[src/rtl/physics_scheduler.sv]
// Frame-rate scheduler that time-shares one physics unit across N_OBJ sprites,
// applies clamped motion and owns the sprite position register file.
module physics_scheduler #(
    parameter int N_OBJ    = 4,
    parameter int W        = 21,
    parameter int OBJ_SIZE = 32,
    parameter int INIT_X   = 64,
    parameter int INIT_Y   = 0,
    parameter int TIMEOUT  = 15
) (
    input  logic                     Clk,
    input  logic                     Reset,
    input  logic                     frame_tick,
    input  logic [N_OBJ-1:0]         enable,
    input  logic signed [W-1:0]      Left_X,
    input  logic signed [W-1:0]      Right_X,
    input  logic signed [W-1:0]      Ceiling_Y,
    input  logic signed [W-1:0]      Ground_Y,
    output logic                     pu_req,
    output logic [$clog2(N_OBJ)-1:0] pu_idx,
    output logic signed [W-1:0]      pu_x,
    output logic signed [W-1:0]      pu_y,
    input  logic                     pu_ack,
    input  logic signed [W-1:0]      pu_dx,
    input  logic signed [W-1:0]      pu_dy,
    output logic [N_OBJ*W-1:0]       obj_x,
    output logic [N_OBJ*W-1:0]       obj_y,
    output logic                     busy,
    output logic                     frame_done,
    output logic [7:0]               overrun_cnt,
    output logic [7:0]               timeout_cnt
);

    localparam int IW = $clog2(N_OBJ);
    localparam int CW = $clog2(N_OBJ + 1);
    localparam int TW = $clog2(TIMEOUT + 1);
    localparam logic signed [W+1:0] SIZE_E = (W+2)'(OBJ_SIZE);

    typedef enum logic [2:0] {IDLE, SCAN, REQ, APPLY, DONE} state_t;

    state_t              state;
    logic [CW-1:0]       idx;
    logic [TW-1:0]       wait_cnt;
    logic signed [W-1:0] pos_x [N_OBJ];
    logic signed [W-1:0] pos_y [N_OBJ];
    logic signed [W-1:0] dx_p0;
    logic signed [W-1:0] dy_p0;
    logic signed [W-1:0] cur_x;
    logic signed [W-1:0] cur_y;
    logic signed [W-1:0] nx;
    logic signed [W-1:0] ny;
    logic                en_cur;

    function automatic logic signed [W+1:0] sext(input logic signed [W-1:0] v);
        return {{2{v[W-1]}}, v};
    endfunction

    // Two guard bits keep pos+delta+OBJ_SIZE free of wrap-around; upper clamp
    // first so the lower bound wins when the playfield is narrower than a sprite.
    function automatic logic signed [W-1:0] clamp_axis(
        input logic signed [W-1:0] pos,
        input logic signed [W-1:0] delta,
        input logic signed [W-1:0] lo,
        input logic signed [W-1:0] hi
    );
        logic signed [W+1:0] n;
        n = sext(pos) + sext(delta);
        if (n + SIZE_E > sext(hi))
            n = sext(hi) - SIZE_E;
        if (n < sext(lo))
            n = sext(lo);
        return n[W-1:0];
    endfunction

    function automatic logic [7:0] sat_inc(input logic [7:0] v);
        return (v == 8'hFF) ? v : v + 8'd1;
    endfunction

    function automatic logic signed [W-1:0] init_x(input int i);
        return W'(INIT_X + 2 * OBJ_SIZE * i);
    endfunction

    always_comb begin
        cur_x = '0;
        cur_y = '0;
        for (int i = 0; i < N_OBJ; i++) begin
            if (idx == CW'(i)) begin
                cur_x = pos_x[i];
                cur_y = pos_y[i];
            end
        end
    end

    assign en_cur = |(enable & (N_OBJ'(1) << idx));
    assign nx     = clamp_axis(cur_x, dx_p0, Left_X, Right_X);
    assign ny     = clamp_axis(cur_y, dy_p0, Ceiling_Y, Ground_Y);

    assign pu_req     = (state == REQ);
    assign pu_idx     = idx[IW-1:0];
    assign pu_x       = cur_x;
    assign pu_y       = cur_y;
    assign busy       = (state != IDLE);
    assign frame_done = (state == DONE);

    for (genvar g = 0; g < N_OBJ; g++) begin : g_flat
        assign obj_x[g*W +: W] = pos_x[g];
        assign obj_y[g*W +: W] = pos_y[g];
    end

    // Motion latch: the value captured on the final REQ cycle is what APPLY uses.
    always_ff @(posedge Clk) begin
        if (state == REQ) begin
            dx_p0 <= pu_ack ? pu_dx : '0;
            dy_p0 <= pu_ack ? pu_dy : '0;
        end
    end

    always_ff @(posedge Clk or posedge Reset) begin
        if (Reset) begin
            state       <= IDLE;
            idx         <= '0;
            wait_cnt    <= '0;
            overrun_cnt <= '0;
            timeout_cnt <= '0;
            for (int i = 0; i < N_OBJ; i++) begin
                pos_x[i] <= init_x(i);
                pos_y[i] <= W'(INIT_Y);
            end
        end else begin
            if (frame_tick && state != IDLE)
                overrun_cnt <= sat_inc(overrun_cnt);
            case (state)
                IDLE: begin
                    if (frame_tick) begin
                        idx   <= '0;
                        state <= SCAN;
                    end
                end
                SCAN: begin
                    if (idx == CW'(N_OBJ)) begin
                        state <= DONE;
                    end else if (en_cur) begin
                        wait_cnt <= '0;
                        state    <= REQ;
                    end else begin
                        idx <= idx + CW'(1);
                    end
                end
                REQ: begin
                    if (pu_ack) begin
                        state <= APPLY;
                    end else if (wait_cnt == TW'(TIMEOUT - 1)) begin
                        timeout_cnt <= sat_inc(timeout_cnt);
                        state       <= APPLY;
                    end else begin
                        wait_cnt <= wait_cnt + TW'(1);
                    end
                end
                APPLY: begin
                    for (int i = 0; i < N_OBJ; i++) begin
                        if (idx == CW'(i)) begin
                            pos_x[i] <= nx;
                            pos_y[i] <= ny;
                        end
                    end
                    idx   <= idx + CW'(1);
                    state <= SCAN;
                end
                DONE: begin
                    state <= IDLE;
                end
                default: begin
                    state <= IDLE;
                end
            endcase
        end
    end

endmodule
[config.mk]
export PLATFORM = ihp-sg13g2
export DESIGN_NAME = physics_scheduler
export DESIGN_NICKNAME = d
export VERILOG_FILES = /design/src/rtl/physics_scheduler.sv
export SDC_FILE = /design/constraint.sdc
export NUM_CORES = 1
export LEC_CHECK = 0
export BUFFER_PORTS_ARGS = -buffer_cell sg13g2_buf_2
export CAP_MARGIN = 30
export CORE_MARGIN = 20
export CORE_UTILIZATION = 25
export CTS_CLUSTER_SIZE = 6
export DETAILED_ROUTE_END_ITERATION = 8
export PLACE_DENSITY_LB_ADDON = 0.2
export SLEW_MARGIN = 0
export SYNTH_ARGS = -nofsm -noshare
export SYNTH_HDL_FRONTEND = slang
export SYNTH_SLANG_ARGS = --single-unit
[constraint.sdc]
create_clock -name Clk -period 13.2 [get_ports Clk]
set_input_delay 0.66 -clock Clk [delete_from_list [all_inputs] [get_ports Clk]]
set_output_delay 0.66 -clock Clk [all_outputs]
set_load 0.03 [all_outputs]
=== Word level (Yosys, flattened, before mapping) ===
Index checks and enable logic that the tools add are counted.

* Eq/ne operators: 19
* Reduce and logical (&&, ||, !) cells: 16
* $add $sub $neg: 10
* Shifts and indexed selects: 1
* Bitwise logic cells: 4
* $lt $le $gt $ge: 4
* Multiplexer cells: 27

{| class="wikitable"
|+ Operator list
! kind !! count
|-
| $mux W21 || 10
|-
| $add A22 B7 Y23 const B || 2
|-
| $gt A23 B21 Y1 || 2
|-
| $lt A23 B21 Y1 || 2
|-
| $mux W23 || 2
|-
| $add A21 B21 Y22 || 2
|-
| $sub A21 B7 Y22 const B || 2
|-
| $mux W3 || 8
|-
| $add A8 B1 Y8 const B || 2
|-
| $eq A8 B8 Y1 const B || 2
|-
| $mux W4 || 4
|-
| $eq A3 B2 Y1 const B || 4
|-
| $ne A2 B2 Y1 const B || 6
|-
| $pmux W3 S4 || 1
|-
| $reduce_and A2 Y1 || 5
|-
| $pmux W3 S3 || 1
|-
| $pmux W4 S2 || 1
|-
| $reduce_and A4 Y1 || 2
|-
| $eq A3 B1 Y1 const B || 2
|-
| $eq A3 B3 Y1 const B || 2
|-
| $logic_not A3 Y1 || 2
|-
| $reduce_bool A3 Y1 || 2
|-
| $reduce_and A5 Y1 || 1
|-
| $add A4 B1 Y4 const B || 1
|-
| 11 further kinds || 13
|}

* Logic and storage cells: 96
* Register bits after elaboration: 236
* Output and inout port bits: 231
* Input bits: 134

=== Logic depth before layout (Yosys ltp) ===
Gate-level depths: netlist of run 1.

* Depth in word-level cells: 11
* Depth in mapped cells: 42
* Depth with buffers taken out: 25

=== Worst setup path after synthesis of run 1 ===
No wires, ideal clock.

* Kind: flip-flop to flip-flop
* Start: register idx[0]
* End: register pos_x, in the netlist obj_x[80]
* Clock period less this slack: 4.596 ns
* Cell stages (with the launch flop): 38
* Arrival: 4.469 ns
* Buffers on the path: 13
* Setup slack: 8.604 ns
* Library setup time: 0.127 ns
* Path through: dfrbpq_1 > buf_16 > buf_8 > buf_8 > mux2_1 > a221oi_1 > buf_2 > nor2_1 > and4_1 > or4_1 > buf_1 > mux2_1 > xnor2_1 > buf_1 > nor4_2 > and4_1 > buf_8 > a21oi_2 > [2 not listed] > o21ai_1 > a21o_1 > a221oi_1 > a21oi_2 > nor3_2 > buf_8 > buf_16 > mux2_2 > a22oi_1 > nand4_1 > nor4_2 > a21oi_2 > a21o_1 > buf_4 > buf_16 > a21o_1 > buf_4 > a22oi_1

* Cells in the longest elaborated chain, start to end: 11

{| class="wikitable"
|+ Ends and longest elaborated chain
! element !! RTL line !! RTL
|-
| start, declared || 42 || <nowiki>logic [CW-1:0] idx;</nowiki>
|-
| start signal, assigned || 146 || <nowiki>idx <= idx + CW'(1);</nowiki>
|-
| start signal, assigned || 166 || <nowiki>idx <= idx + CW'(1);</nowiki>
|-
| $logic_not A3 Y1 || 87 || <nowiki>if (idx == CW'(i)) begin</nowiki>
|-
| $mux W21 (4 in series) || 87 ||
|-
| $add A21 B21 Y22 || 67 || <nowiki>n = sext(pos) + sext(delta);</nowiki>
|-
| $add A22 B7 Y23 || 68 || <nowiki>if (n + SIZE_E > sext(hi))</nowiki>
|-
| $gt A23 B21 Y1 || 68 ||
|-
| $mux W23 || 68 ||
|-
| $lt A23 B21 Y1 || 70 || <nowiki>if (n < sext(lo))</nowiki>
|-
| $mux W21 || 70 ||
|-
| end signal, assigned by index || 126 || <nowiki>pos_x[i] <= init_x(i);</nowiki>
|-
| end signal, assigned by index || 162 || <nowiki>pos_x[i] <= nx;</nowiki>
|-
| end, declared || 44 || <nowiki>logic signed [W-1:0] pos_x [N_OBJ];</nowiki>
|}

Parallel ways exist; a longest one is shown, timed or not.
A chain may end at the register's enable or synchronous reset.

=== Final worst setup path of run 1 ===
* Start: register idx[0]
* End: register pos_y, in the netlist obj_y[45]

* Cells in the longest elaborated chain, start to end: 11

{| class="wikitable"
|+ Ends and longest elaborated chain
! element !! RTL line !! RTL
|-
| $logic_not A3 Y1 || 87 ||
|-
| $mux W21 (4 in series) || 87 ||
|-
| $add A21 B21 Y22 || 67 ||
|-
| $add A22 B7 Y23 || 68 ||
|-
| $gt A23 B21 Y1 || 68 ||
|-
| $mux W23 || 68 ||
|-
| $lt A23 B21 Y1 || 70 ||
|-
| $mux W21 || 70 ||
|-
| end signal, assigned by index || 127 || <nowiki>pos_y[i] <= W'(INIT_Y);</nowiki>
|-
| end signal, assigned by index || 163 || <nowiki>pos_y[i] <= ny;</nowiki>
|-
| end, declared || 45 || <nowiki>logic signed [W-1:0] pos_y [N_OBJ];</nowiki>
|}

Parallel ways exist; a longest one is shown, timed or not.

==> metrics.cfg, run 1 <==
[detailed_routing]
via_per_inst = 6.681
drtAntennaViolNets = 0
vias = 19969
dr.pass1.iters = 5
drc = 0
drt_iter0_markers = 1097
totalWireLength_mm = 121.8
detail_route.wl_per_cell_um = 40.77

[hold_path]
worstHoldEndpoint = overrun_cnt[2]
hp-class = reg2reg
hold_depth = 1
hold_start = overrun_cnt[2]

[logic_synthesis]
synth_area_per_cell_um2 = 13.65
synth_top_area_cell = dfrbpq_1
synthMostInstantiatedCell = o21ai_1
synthFlopType = dfrbpq_1
yosysSeqAreaShare_pct = 31.12
synth_area_um2 = 37150
synth.area.top_cells = dfrbpq_1 (31%), o21ai_1 (7.1%), xnor2_1 (5.3%)
synth.distinct_cells = 41
synth_top_area_share_pct = 31.12
ys_warn_count = 1
synth_cells = 2722
synth_common_cells = o21ai_1 (291), dfrbpq_1 (236), nand2_1 (235), inv_1 (221), buf_1 (214)
ys_ff_latch = 236

[setup_path]
reg2reg_slack_ps = 5560
r2r_end = obj_y[45]
worstPathMaxFanout = 8
crit_path_start_kind = register
critical_path.most_common_cell = buf_1
criticalPathCategory = reg2reg
reg2reg_from = idx[0]
critPathArrivalTime_ps = 7790
cp-end-kind = register
crit_slowest_cell = a221oi_1
cp.required_ps = 13340
cp_slowest_stage_delay_ps = 470
reg2regPathDepth = 31

[sta]
finalSetupViolCount = 0
hold_slack_ps = 288.9
finalCriticalPeriod_ps = 7643
drv_fanout = 0
finalHoldViolCount = 0
maxSlewHeadroom_pct = 77.00
worst_pin_slew_ps = 576.6
fmax_ghz = 0.1308
finalCritPeriodShare_pct = 57.90
rsz0062_at_grt = false
slew_viol_final = 0
finalClockSkew_ps = 18.36
setup_tns_ps = 0

[outcome]
status = complete, no violations

[placement]
hpwl_mm = 103.7
numPortBuffers = 364
gp_congestion = 0.5337

[final_layout]
final_util_pct = 27.44
nFillCells = 10319
area_growth_syn_to_layout_pct = 8.552
multi_input_area_um2 = 20430
antennaDiodeCount = 0
finalNetCount = 3124
ff_latch_area_um2 = 11560
drive_gt1_share_pct = 15.46

[floorplan]
rows = 101
chipHeight_um = 425.5
coreArea_um2 = 147000
dieArea_um2 = 181000
pin_count = 365
start_util_pct = 25.28
fp.dieW_um = 425.5
nWellTaps = 0

[clocking]
h-tree-depth = 3
cts_made_buffers = 49
insertion_delay_ps = 290
cts_tree = built
cts_resized = 0
clkTransAtPathRegs_ps = 20
cts_setup_buffers = 0
clkSinkCount = 236
cts_hold_buf = 0
clock_path_buffers = 3
root_buffer = buf_16

[global_route]
antenna_found_initial = 1
grt_max_degree = 9
grt_pass1_vias = 20144
grt_pass1_wl_mm = 170.5
grt_usage_pct = 8.446
overflow = 0

[run]
drv_cap = 0

-- per-layer routing --
layer	up-vias	GRT usage, %	wire length (µm)
Metal4	9	0.1076	3490
Metal1	9989	-	-
Metal5	-	0	35
Metal3	444	15.03	60020
Metal2	9527	18.97	58300
-- placed cells by master, fill, tap and decap left out, types with 117 or more instances in the layout --
cell,count
nand2_1,235
xnor2_1,135
a21oi_1,167
nor2_1,151
o21ai_1,291
buf_2,364
inv_1,221
nand3_1,133
buf_1,175
a22oi_1,117
dfrbpq_1,236
-- final cells by class --
| cell class | instances | area share (%) |
|---|---|---|
| clock buffer | 49 | 5.511 |
| clock inverter | 1 | 0.02699 |
| inverter | 224 | 3.037 |
| multi-input combinational | 1898 | 50.66 |
| sequential | 236 | 28.67 |
| tie | 42 | 0.7558 |
| timing repair buffer | 539 | 11.34 |
-- critical path, delay by kind of cell, from the launching register on --
| family | cells | cell delay (ps) |
|---|---|---|
| compound gates | 12 | 2400 |
| simple gates | 8 | 1960 |
| buf+inv | 7 | 1880 |
| mux | 3 | 760 |
| xor+xnor | 1 | 260 |
| flops | 1 | 200 |
-- through the flow --
step	cell area (µm²)	worst slack, ps	instances
after floorplan	37450	8604	2763
after global routing	40330	4901	2989
after CTS	40330	5569	2989
after global placement	38100	5745	2939
final	40330	5557	2989
after detailed placement	38100	5583	2939
-- registers in the layout, indices dropped and copies added (netlist names) --
name         cells
state            3
dx_p0           21
obj_x           84
wait_cnt         4
idx              3
overrun_cnt      8
timeout_cnt      8
obj_y           84
dy_p0           21
-- kinds of logic (layout without fill, tap and decap cells) --
logic type	count (synthesis)	count (layout)	share of synthesized area, %
and+or+nand+nor	903	903	21.60
AOI/OAI and AO/OA	717	717	19.91
buffers and inverters	587	813	13.87
DFF	236	236	31.12
xor gates and xnor gates	156	156	6.096
muxes	122	122	7.385
other	1	42	0.01954
-- worst max path at each step --
| stage | startpoint | to | slack (ps) |
|---|---|---|---|
| floorplan | idx[0] | obj_x[80] | 8600 |
| global placement | idx[0] | obj_y[66] | 5750 |
| detailed placement | idx[0] | obj_y[66] | 5580 |
| CTS | idx[0] | obj_y[66] | 5570 |
| global route | idx[0] | obj_y[24] | 4900 |
| finish | idx[0] | obj_y[45] | 5560 |
Power of run 1 is left out: the tool's default activity adds up to more than one toggle a clock period on the data nets, which glitch-free logic cannot reach.
==> inputs of run 2 (changes only) <==
--- a/config.mk
+++ b/config.mk
@@ -5,6 +5,7 @@
 export SDC_FILE = /design/constraint.sdc
 export NUM_CORES = 1
 export LEC_CHECK = 0
+export ABC_AREA = 1
 export BUFFER_PORTS_ARGS = -buffer_cell sg13g2_buf_2
 export CAP_MARGIN = 30
 export CORE_MARGIN = 20
==> constraint.sdc (replaced) <==
create_clock -name Clk -period 7.2 [get_ports Clk]
set_input_delay 0.36 -clock Clk [delete_from_list [all_inputs] [get_ports Clk]]
set_output_delay 0.36 -clock Clk [all_outputs]
set_load 0.03 [all_outputs]
==> metrics.cfg, run 2 <==
[outcome]
status = complete, no violations

[logic_synthesis]
ys_warn_count = 1  ; unchanged
yosysSeqAreaShare_pct = 37.22  ; +6.1 points
ys_ff_latch = 236  ; unchanged
synthMostInstantiatedCell = nand2_1
synth.area.top_cells = dfrbpq_1 (37%), nand2_1 (16%), nand3_1 (8.4%)
synth_common_cells = nand2_1 (696), nand3_1 (287), inv_1 (269), dfrbpq_1 (236), nor2_1 (185)
synth_cells = 2481  ; -8.9%
synth.distinct_cells = 39  ; -4.9%
synth_area_um2 = 31070  ; -16%
synth_area_per_cell_um2 = 12.52  ; -8.3%
synthFlopType = dfrbpq_1
synth_top_area_share_pct = 37.22  ; +6.1 points
synth_top_area_cell = dfrbpq_1

[detailed_routing]
drc = 0  ; unchanged
drt_iter0_markers = 796  ; -27%
vias = 16799  ; -16%
dr.pass1.iters = 5  ; unchanged
totalWireLength_mm = 100.1  ; -18%
detail_route.wl_per_cell_um = 34.18  ; -16%
drtAntennaViolNets = 0  ; unchanged
via_per_inst = 5.735  ; -14%

[sta]
setup_tns_ps = 0  ; unchanged
slew_viol_final = 0  ; unchanged
rsz0062_at_grt = false
worst_pin_slew_ps = 440.8  ; -135.8 ps
finalCriticalPeriod_ps = 6150  ; -1492 ps
finalWorstSetupSlack_ps = 1050  ; -4508 ps
finalSetupViolCount = 0  ; unchanged
maxSlewHeadroom_pct = 82.42  ; +5.4 points
fmax_ghz = 0.1626  ; +24%
drv_fanout = 0  ; unchanged
finalCritPeriodShare_pct = 85.42  ; +28 points
hold_slack_ps = 267.9  ; -21.04 ps
finalHoldViolCount = 0  ; unchanged
finalClockSkew_ps = 9.877  ; -8.481 ps

[clocking]
insertion_delay_ps = 280  ; about the same
clkSinkCount = 236  ; unchanged
cts_setup_buffers = 0  ; unchanged
h-tree-depth = 3  ; unchanged
cts_hold_buf = 0  ; unchanged
root_buffer = buf_16
clock_path_buffers = 3  ; unchanged
cts_tree = built
cts_made_buffers = 49  ; unchanged
cts_resized = 0  ; unchanged
clkTransAtPathRegs_ps = 30  ; about the same

[hold_path]
hp-class = in2reg

[final_layout]
final_util_pct = 29.26  ; +1.8 points
nFillCells = 8658  ; -16%
drive_gt1_share_pct = 19.12  ; +3.7 points
layout_common_cells = nand2_1 (696), buf_2 (364), nand3_1 (287), inv_1 (269), dfrbpq_1 (236)
antennaDiodeCount = 0  ; unchanged
area_growth_syn_to_layout_pct = 15.40
layout_commonest_cell = nand2_1
finalNetCount = 3064  ; -1.9%

[global_route]
overflow = 0  ; unchanged
antenna_found_initial = 0  ; -1
grt_pass1_wl_mm = 141.0  ; -17%
grt_max_degree = 9  ; unchanged
grt_pass1_vias = 17371  ; -14%
grt_usage_pct = 8.295  ; -0.15 points

[setup_path]
critical_path.most_common_cell = nand2_2
worstPathMaxFanout = 8  ; unchanged
cp.required_ps = 7350  ; -5990 ps
cp-end-kind = register
reg2reg_slack_ps = 1050  ; -4510 ps
crit_slowest_cell = nand3_1
critPathArrivalTime_ps = 6300  ; -1490 ps
crit_path_start_kind = register
cp_slowest_stage_delay_ps = 260  ; -210 ps
criticalPathCategory = reg2reg

[floorplan]
pin_count = 365  ; unchanged
start_util_pct = 25.36  ; +0.077 points
dieArea_um2 = 154100  ; -15%
rows = 92  ; -8.9%
chipHeight_um = 392.5  ; -7.8%
coreArea_um2 = 122500  ; -17%
fp.dieW_um = 392.5  ; -7.8%
nWellTaps = 0  ; unchanged

[run]
drv_cap = 0  ; unchanged

[placement]
numPortBuffers = 364  ; unchanged
pre_cts_ws_ps = 1053  ; -4530 ps
hpwl_mm = 84.30  ; -19%
gp_congestion = 0.5689  ; +6.6%

-- run 2: cell types whose count changed after synthesis, moves of 34 or more --
cell	previous run	this run
nand2_1	235	696
a22oi_1	117	71
nand2_2	2	88
a21o_1	49	5
buf_1	214	45
nand3_1	133	287
mux2_1	90	0
inv_1	221	269
and2_1	70	9
o21ai_1	291	67
a221oi_1	69	0
xnor2_1	135	63
nor2_1	151	185
-- run 2: cells by family (layout without fill, tap and decap cells) --
group / after synthesis / in the layout / share of synthesized area [%]
AND/OR/NAND/NOR: 1418 / 1418 / 37.50
buffers and inverters: 437 / 844 / 11.91
AO/OA/AOI/OAI: 304 / 304 / 9.378
flip-flops: 236 / 236 / 37.22
XOR/XNOR: 85 / 85 / 3.972
other: 1 / 42 / 0.02336
-- run 2: metrics by stage --
stage / area, µm² / cells
6_report: 35850 / 2929
2_1_floorplan: 31360 / 2522
3_5_place_dp: 33620 / 2879
3_3_place_gp: 33620 / 2879
4_1_cts: 35850 / 2929
5_1_grt: 35850 / 2929
-- run 2: final timing paths --
path / startpoint / endpoint / cells after the start
worst min-delay path: pu_dy[11] / dy_p0[11] / 3
min in group asynchronous: Reset / timeout_cnt[0] / 2
max in group asynchronous: Reset / obj_x[74] / 7
worst min register to register: overrun_cnt[5] / overrun_cnt[5] / 1
worst max-delay path: idx[0] / obj_x[22] / 49
worst max register to register: idx[0] / obj_x[22] / 49
-- run 2: cell type report --
class,count,area [µm²],share of cell area (%)
multi-input cells,1807,15800,44.07
flip-flops and latches,236,11560,32.25
repair buffers,512,4376,12.21
clock buffers,49,2223,6.200
inverters,282,1577,4.398
tie cells,42,304.8,0.8502
clock inverters,1,10.89,0.03037
-- run 2: worst max-delay path, delay by kind of cell (launching register included) --
kind            cells  cell delay, ps
xor+xnor            2             350
compound gates      3             400
flops               1             240
simple gates       34            3360
buf+inv            10            1640
-- run 2: layer usage --
metal	track usage [%]	routed length (µm)
Metal4	0	1568
Metal5	0	49
Metal3	14.43	47590
Metal2	19.17	50890
Power of run 2 is left out for the same reason.
==> inputs of run 3 (changes only) <==
--- a/config.mk
+++ b/config.mk
@@ -8,10 +8,12 @@
 export ABC_AREA = 1
 export BUFFER_PORTS_ARGS = -buffer_cell sg13g2_buf_2
 export CAP_MARGIN = 30
+export CORE_ASPECT_RATIO = 2
 export CORE_MARGIN = 20
 export CORE_UTILIZATION = 25
 export CTS_CLUSTER_SIZE = 6
 export DETAILED_ROUTE_END_ITERATION = 8
+export GPL_TIMING_DRIVEN = 0
 export PLACE_DENSITY_LB_ADDON = 0.2
 export SLEW_MARGIN = 0
 export SYNTH_ARGS = -nofsm -noshare
==> metrics.cfg, run 3 (synthesis gave the netlist of run 2 again) <==
[outcome]
status = complete, no violations

[setup_path]
crit_slowest_cell = xnor2_1
reg2reg_from = idx[0]
critical_path.most_common_cell = nand2_2
reg2regPathDepth = 58  ; +18%
r2r_end = obj_x[80]
crit_path_start_kind = register
cp-end-kind = register
criticalPathCategory = reg2reg
critPathArrivalTime_ps = 6770  ; +470 ps
cp_slowest_stage_delay_ps = 230  ; -30 ps
cp.required_ps = 7360  ; about the same
reg2reg_slack_ps = 590  ; -460 ps
worstPathMaxFanout = 8  ; unchanged

[placement]
numPortBuffers = 351  ; -3.6%
pre_cts_ws_ps = -315.5  ; -1368 ps
hpwl_mm = 106.4  ; +26%
gp_congestion = 0.5747  ; +1.0%
placed_cells = 2992  ; +3.9%

[clocking]
insertion_delay_ps = 280  ; about the same
root_buffer = buf_16
cts_made_buffers = 49  ; unchanged
clock_path_buffers = 3  ; unchanged
cts_hold_buf = 0  ; unchanged
cts_tree = built
h-tree-depth = 3  ; unchanged
clkSinkCount = 236  ; unchanged
clkTransAtPathRegs_ps = 30  ; about the same

[floorplan]
rows = 131  ; +42%
nWellTaps = 0  ; unchanged
pin_count = 365  ; unchanged
fp.dieW_um = 289.3  ; -26%
chipHeight_um = 538.5  ; +37%
dieArea_um2 = 155800  ; +1.1%
coreArea_um2 = 123100  ; +0.49%
start_util_pct = 25.23  ; -0.12 points

[global_route]
grt_usage_pct = 10.29  ; +2.0 points
grt_pass1_vias = 17452  ; +0.47%
grt_max_degree = 11  ; +2
overflow = 0  ; unchanged
antenna_found_initial = 8  ; +8
grt_pass1_wl_mm = 165.8  ; +18%

[sta]
slew_viol_final = 0  ; unchanged
finalClockSkew_ps = 13.67  ; +3.794 ps
worst_pin_slew_ps = 511.1  ; +70.32 ps
fmax_ghz = 0.1513  ; -7.0%
finalWorstSetupSlack_ps = 590.1  ; -459.6 ps
maxSlewHeadroom_pct = 79.61  ; -2.8 points
finalHoldViolCount = 0  ; unchanged
finalCritPeriodShare_pct = 91.80  ; +6.4 points
finalCriticalPeriod_ps = 6610  ; +459.6 ps
drv_fanout = 0  ; unchanged
finalSetupViolCount = 0  ; unchanged
setup_tns_ps = 0  ; unchanged

[detailed_routing]
drc = 0  ; unchanged
drtAntennaViolNets = 0  ; unchanged
drt_iter0_markers = 1305  ; +64%
wl_metal4_mm = 4.889  ; +210%
dr.pass1.iters = 4  ; -1
wl_metal3_mm = 49.87  ; +4.8%
wl_metal2_mm = 69.56  ; +37%
detail_route.wl_per_cell_um = 40.80  ; +19%
totalWireLength_mm = 124.3  ; +24%
vias = 18316  ; +9.0%
via_per_inst = 6.009  ; +4.8%

[final_layout]
layout_common_cells = nand2_1 (696), buf_2 (410), nand3_1 (287), inv_1 (269), dfrbpq_1 (236)
layout_commonest_cell = nand2_1
area_growth_syn_to_layout_pct = 21.45
finalNetCount = 3181  ; +3.8%
final_util_pct = 30.64  ; +1.4 points
drive_gt1_share_pct = 21.86  ; +2.7 points
nFillCells = 8621  ; -0.43%
layoutNonFillerInstCount = 3048  ; +4.1%

[hold_path]
hp-class = in2reg
worstHoldEndpoint = dx_p0[7]
hold_start = pu_dx[7]
hold_depth = 3  ; unchanged

[run]
drv_cap = 0  ; unchanged

[run 3: cell types whose count changed in the layout (fill, tap and decap cells not counted)]
| cell | previous run | this run |
|---|---|---|
| antennanp | 0 | 2 |
| nor2_2 | 23 | 24 |
| buf_2 | 364 | 410 |
| dlygate4sd2_1 | 0 | 12 |
| buf_4 | 0 | 25 |
| nor2_1 | 185 | 184 |
| buf_16 | 49 | 54 |
| buf_8 | 0 | 29 |
[run 3: final cells by class]
| class | instances | area [µm²] | share of cell area (%) |
|---|---|---|---|
| tie | 42 | 304.8 | 0.8079 |
| clock inverter | 1 | 10.89 | 0.02885 |
| sequential | 236 | 11560 | 30.64 |
| inverter | 282 | 1577 | 4.179 |
| clock buffer | 49 | 2223 | 5.891 |
| antenna | 2 | 10.89 | 0.02885 |
| multi-input combinational | 1807 | 15800 | 41.88 |
| timing repair buffer | 474 | 4119 | 10.92 |
| buffer | 155 | 2123 | 5.626 |
[run 3: worst max-delay path: cells and delay by family, from the launching register on]
family                 cells  cell delay, ps
buffers and inverters     18            2210
AND/OR/NAND/NOR           35            3260
XOR/XNOR                   2             360
flip-flops                 1             220
AO/OA/AOI/OAI              3             400
[run 3: routing by layer]
metal	vias up	share of wire (%)	GRT usage [%]
Metal3	484	40	14.42
Metal4	4	3.9	0.3281
Metal1	9166	-	-
Metal2	8662	56	27.86
Metal5	-	0.018	0
[run 3: timing repair]
item	CTS	global route
pin swaps	0	2
setup buffers	0	3
resized for setup	8	12
cloned	0	0
endpoints found under the setup margin	124	140
[run 3: how the worst max path moves through the flow]
stage / start / endpoint / slack, ps / cells past startpoint
after global routing: idx[0] / obj_y[17] / -4 / 56
after CTS: idx[0] / obj_x[80] / 110 / 58
after detailed placement: idx[0] / obj_x[80] / -320 / 54
after floorplan: idx[2] / obj_x[13] / 2930 / 51
after global placement: Reset / obj_y[17] / 1290 / 2
final: idx[0] / obj_x[80] / 590 / 58
[run 3: through the flow]
step	hold slack (ps)	cell area, µm²
finish	275.2	37730
global route	186.2	37720
CTS	180.7	37660
detailed placement	286.2	35410
global placement	282.7	34550
floorplan	271.4	31360
Power of run 3 is left out for the same reason.
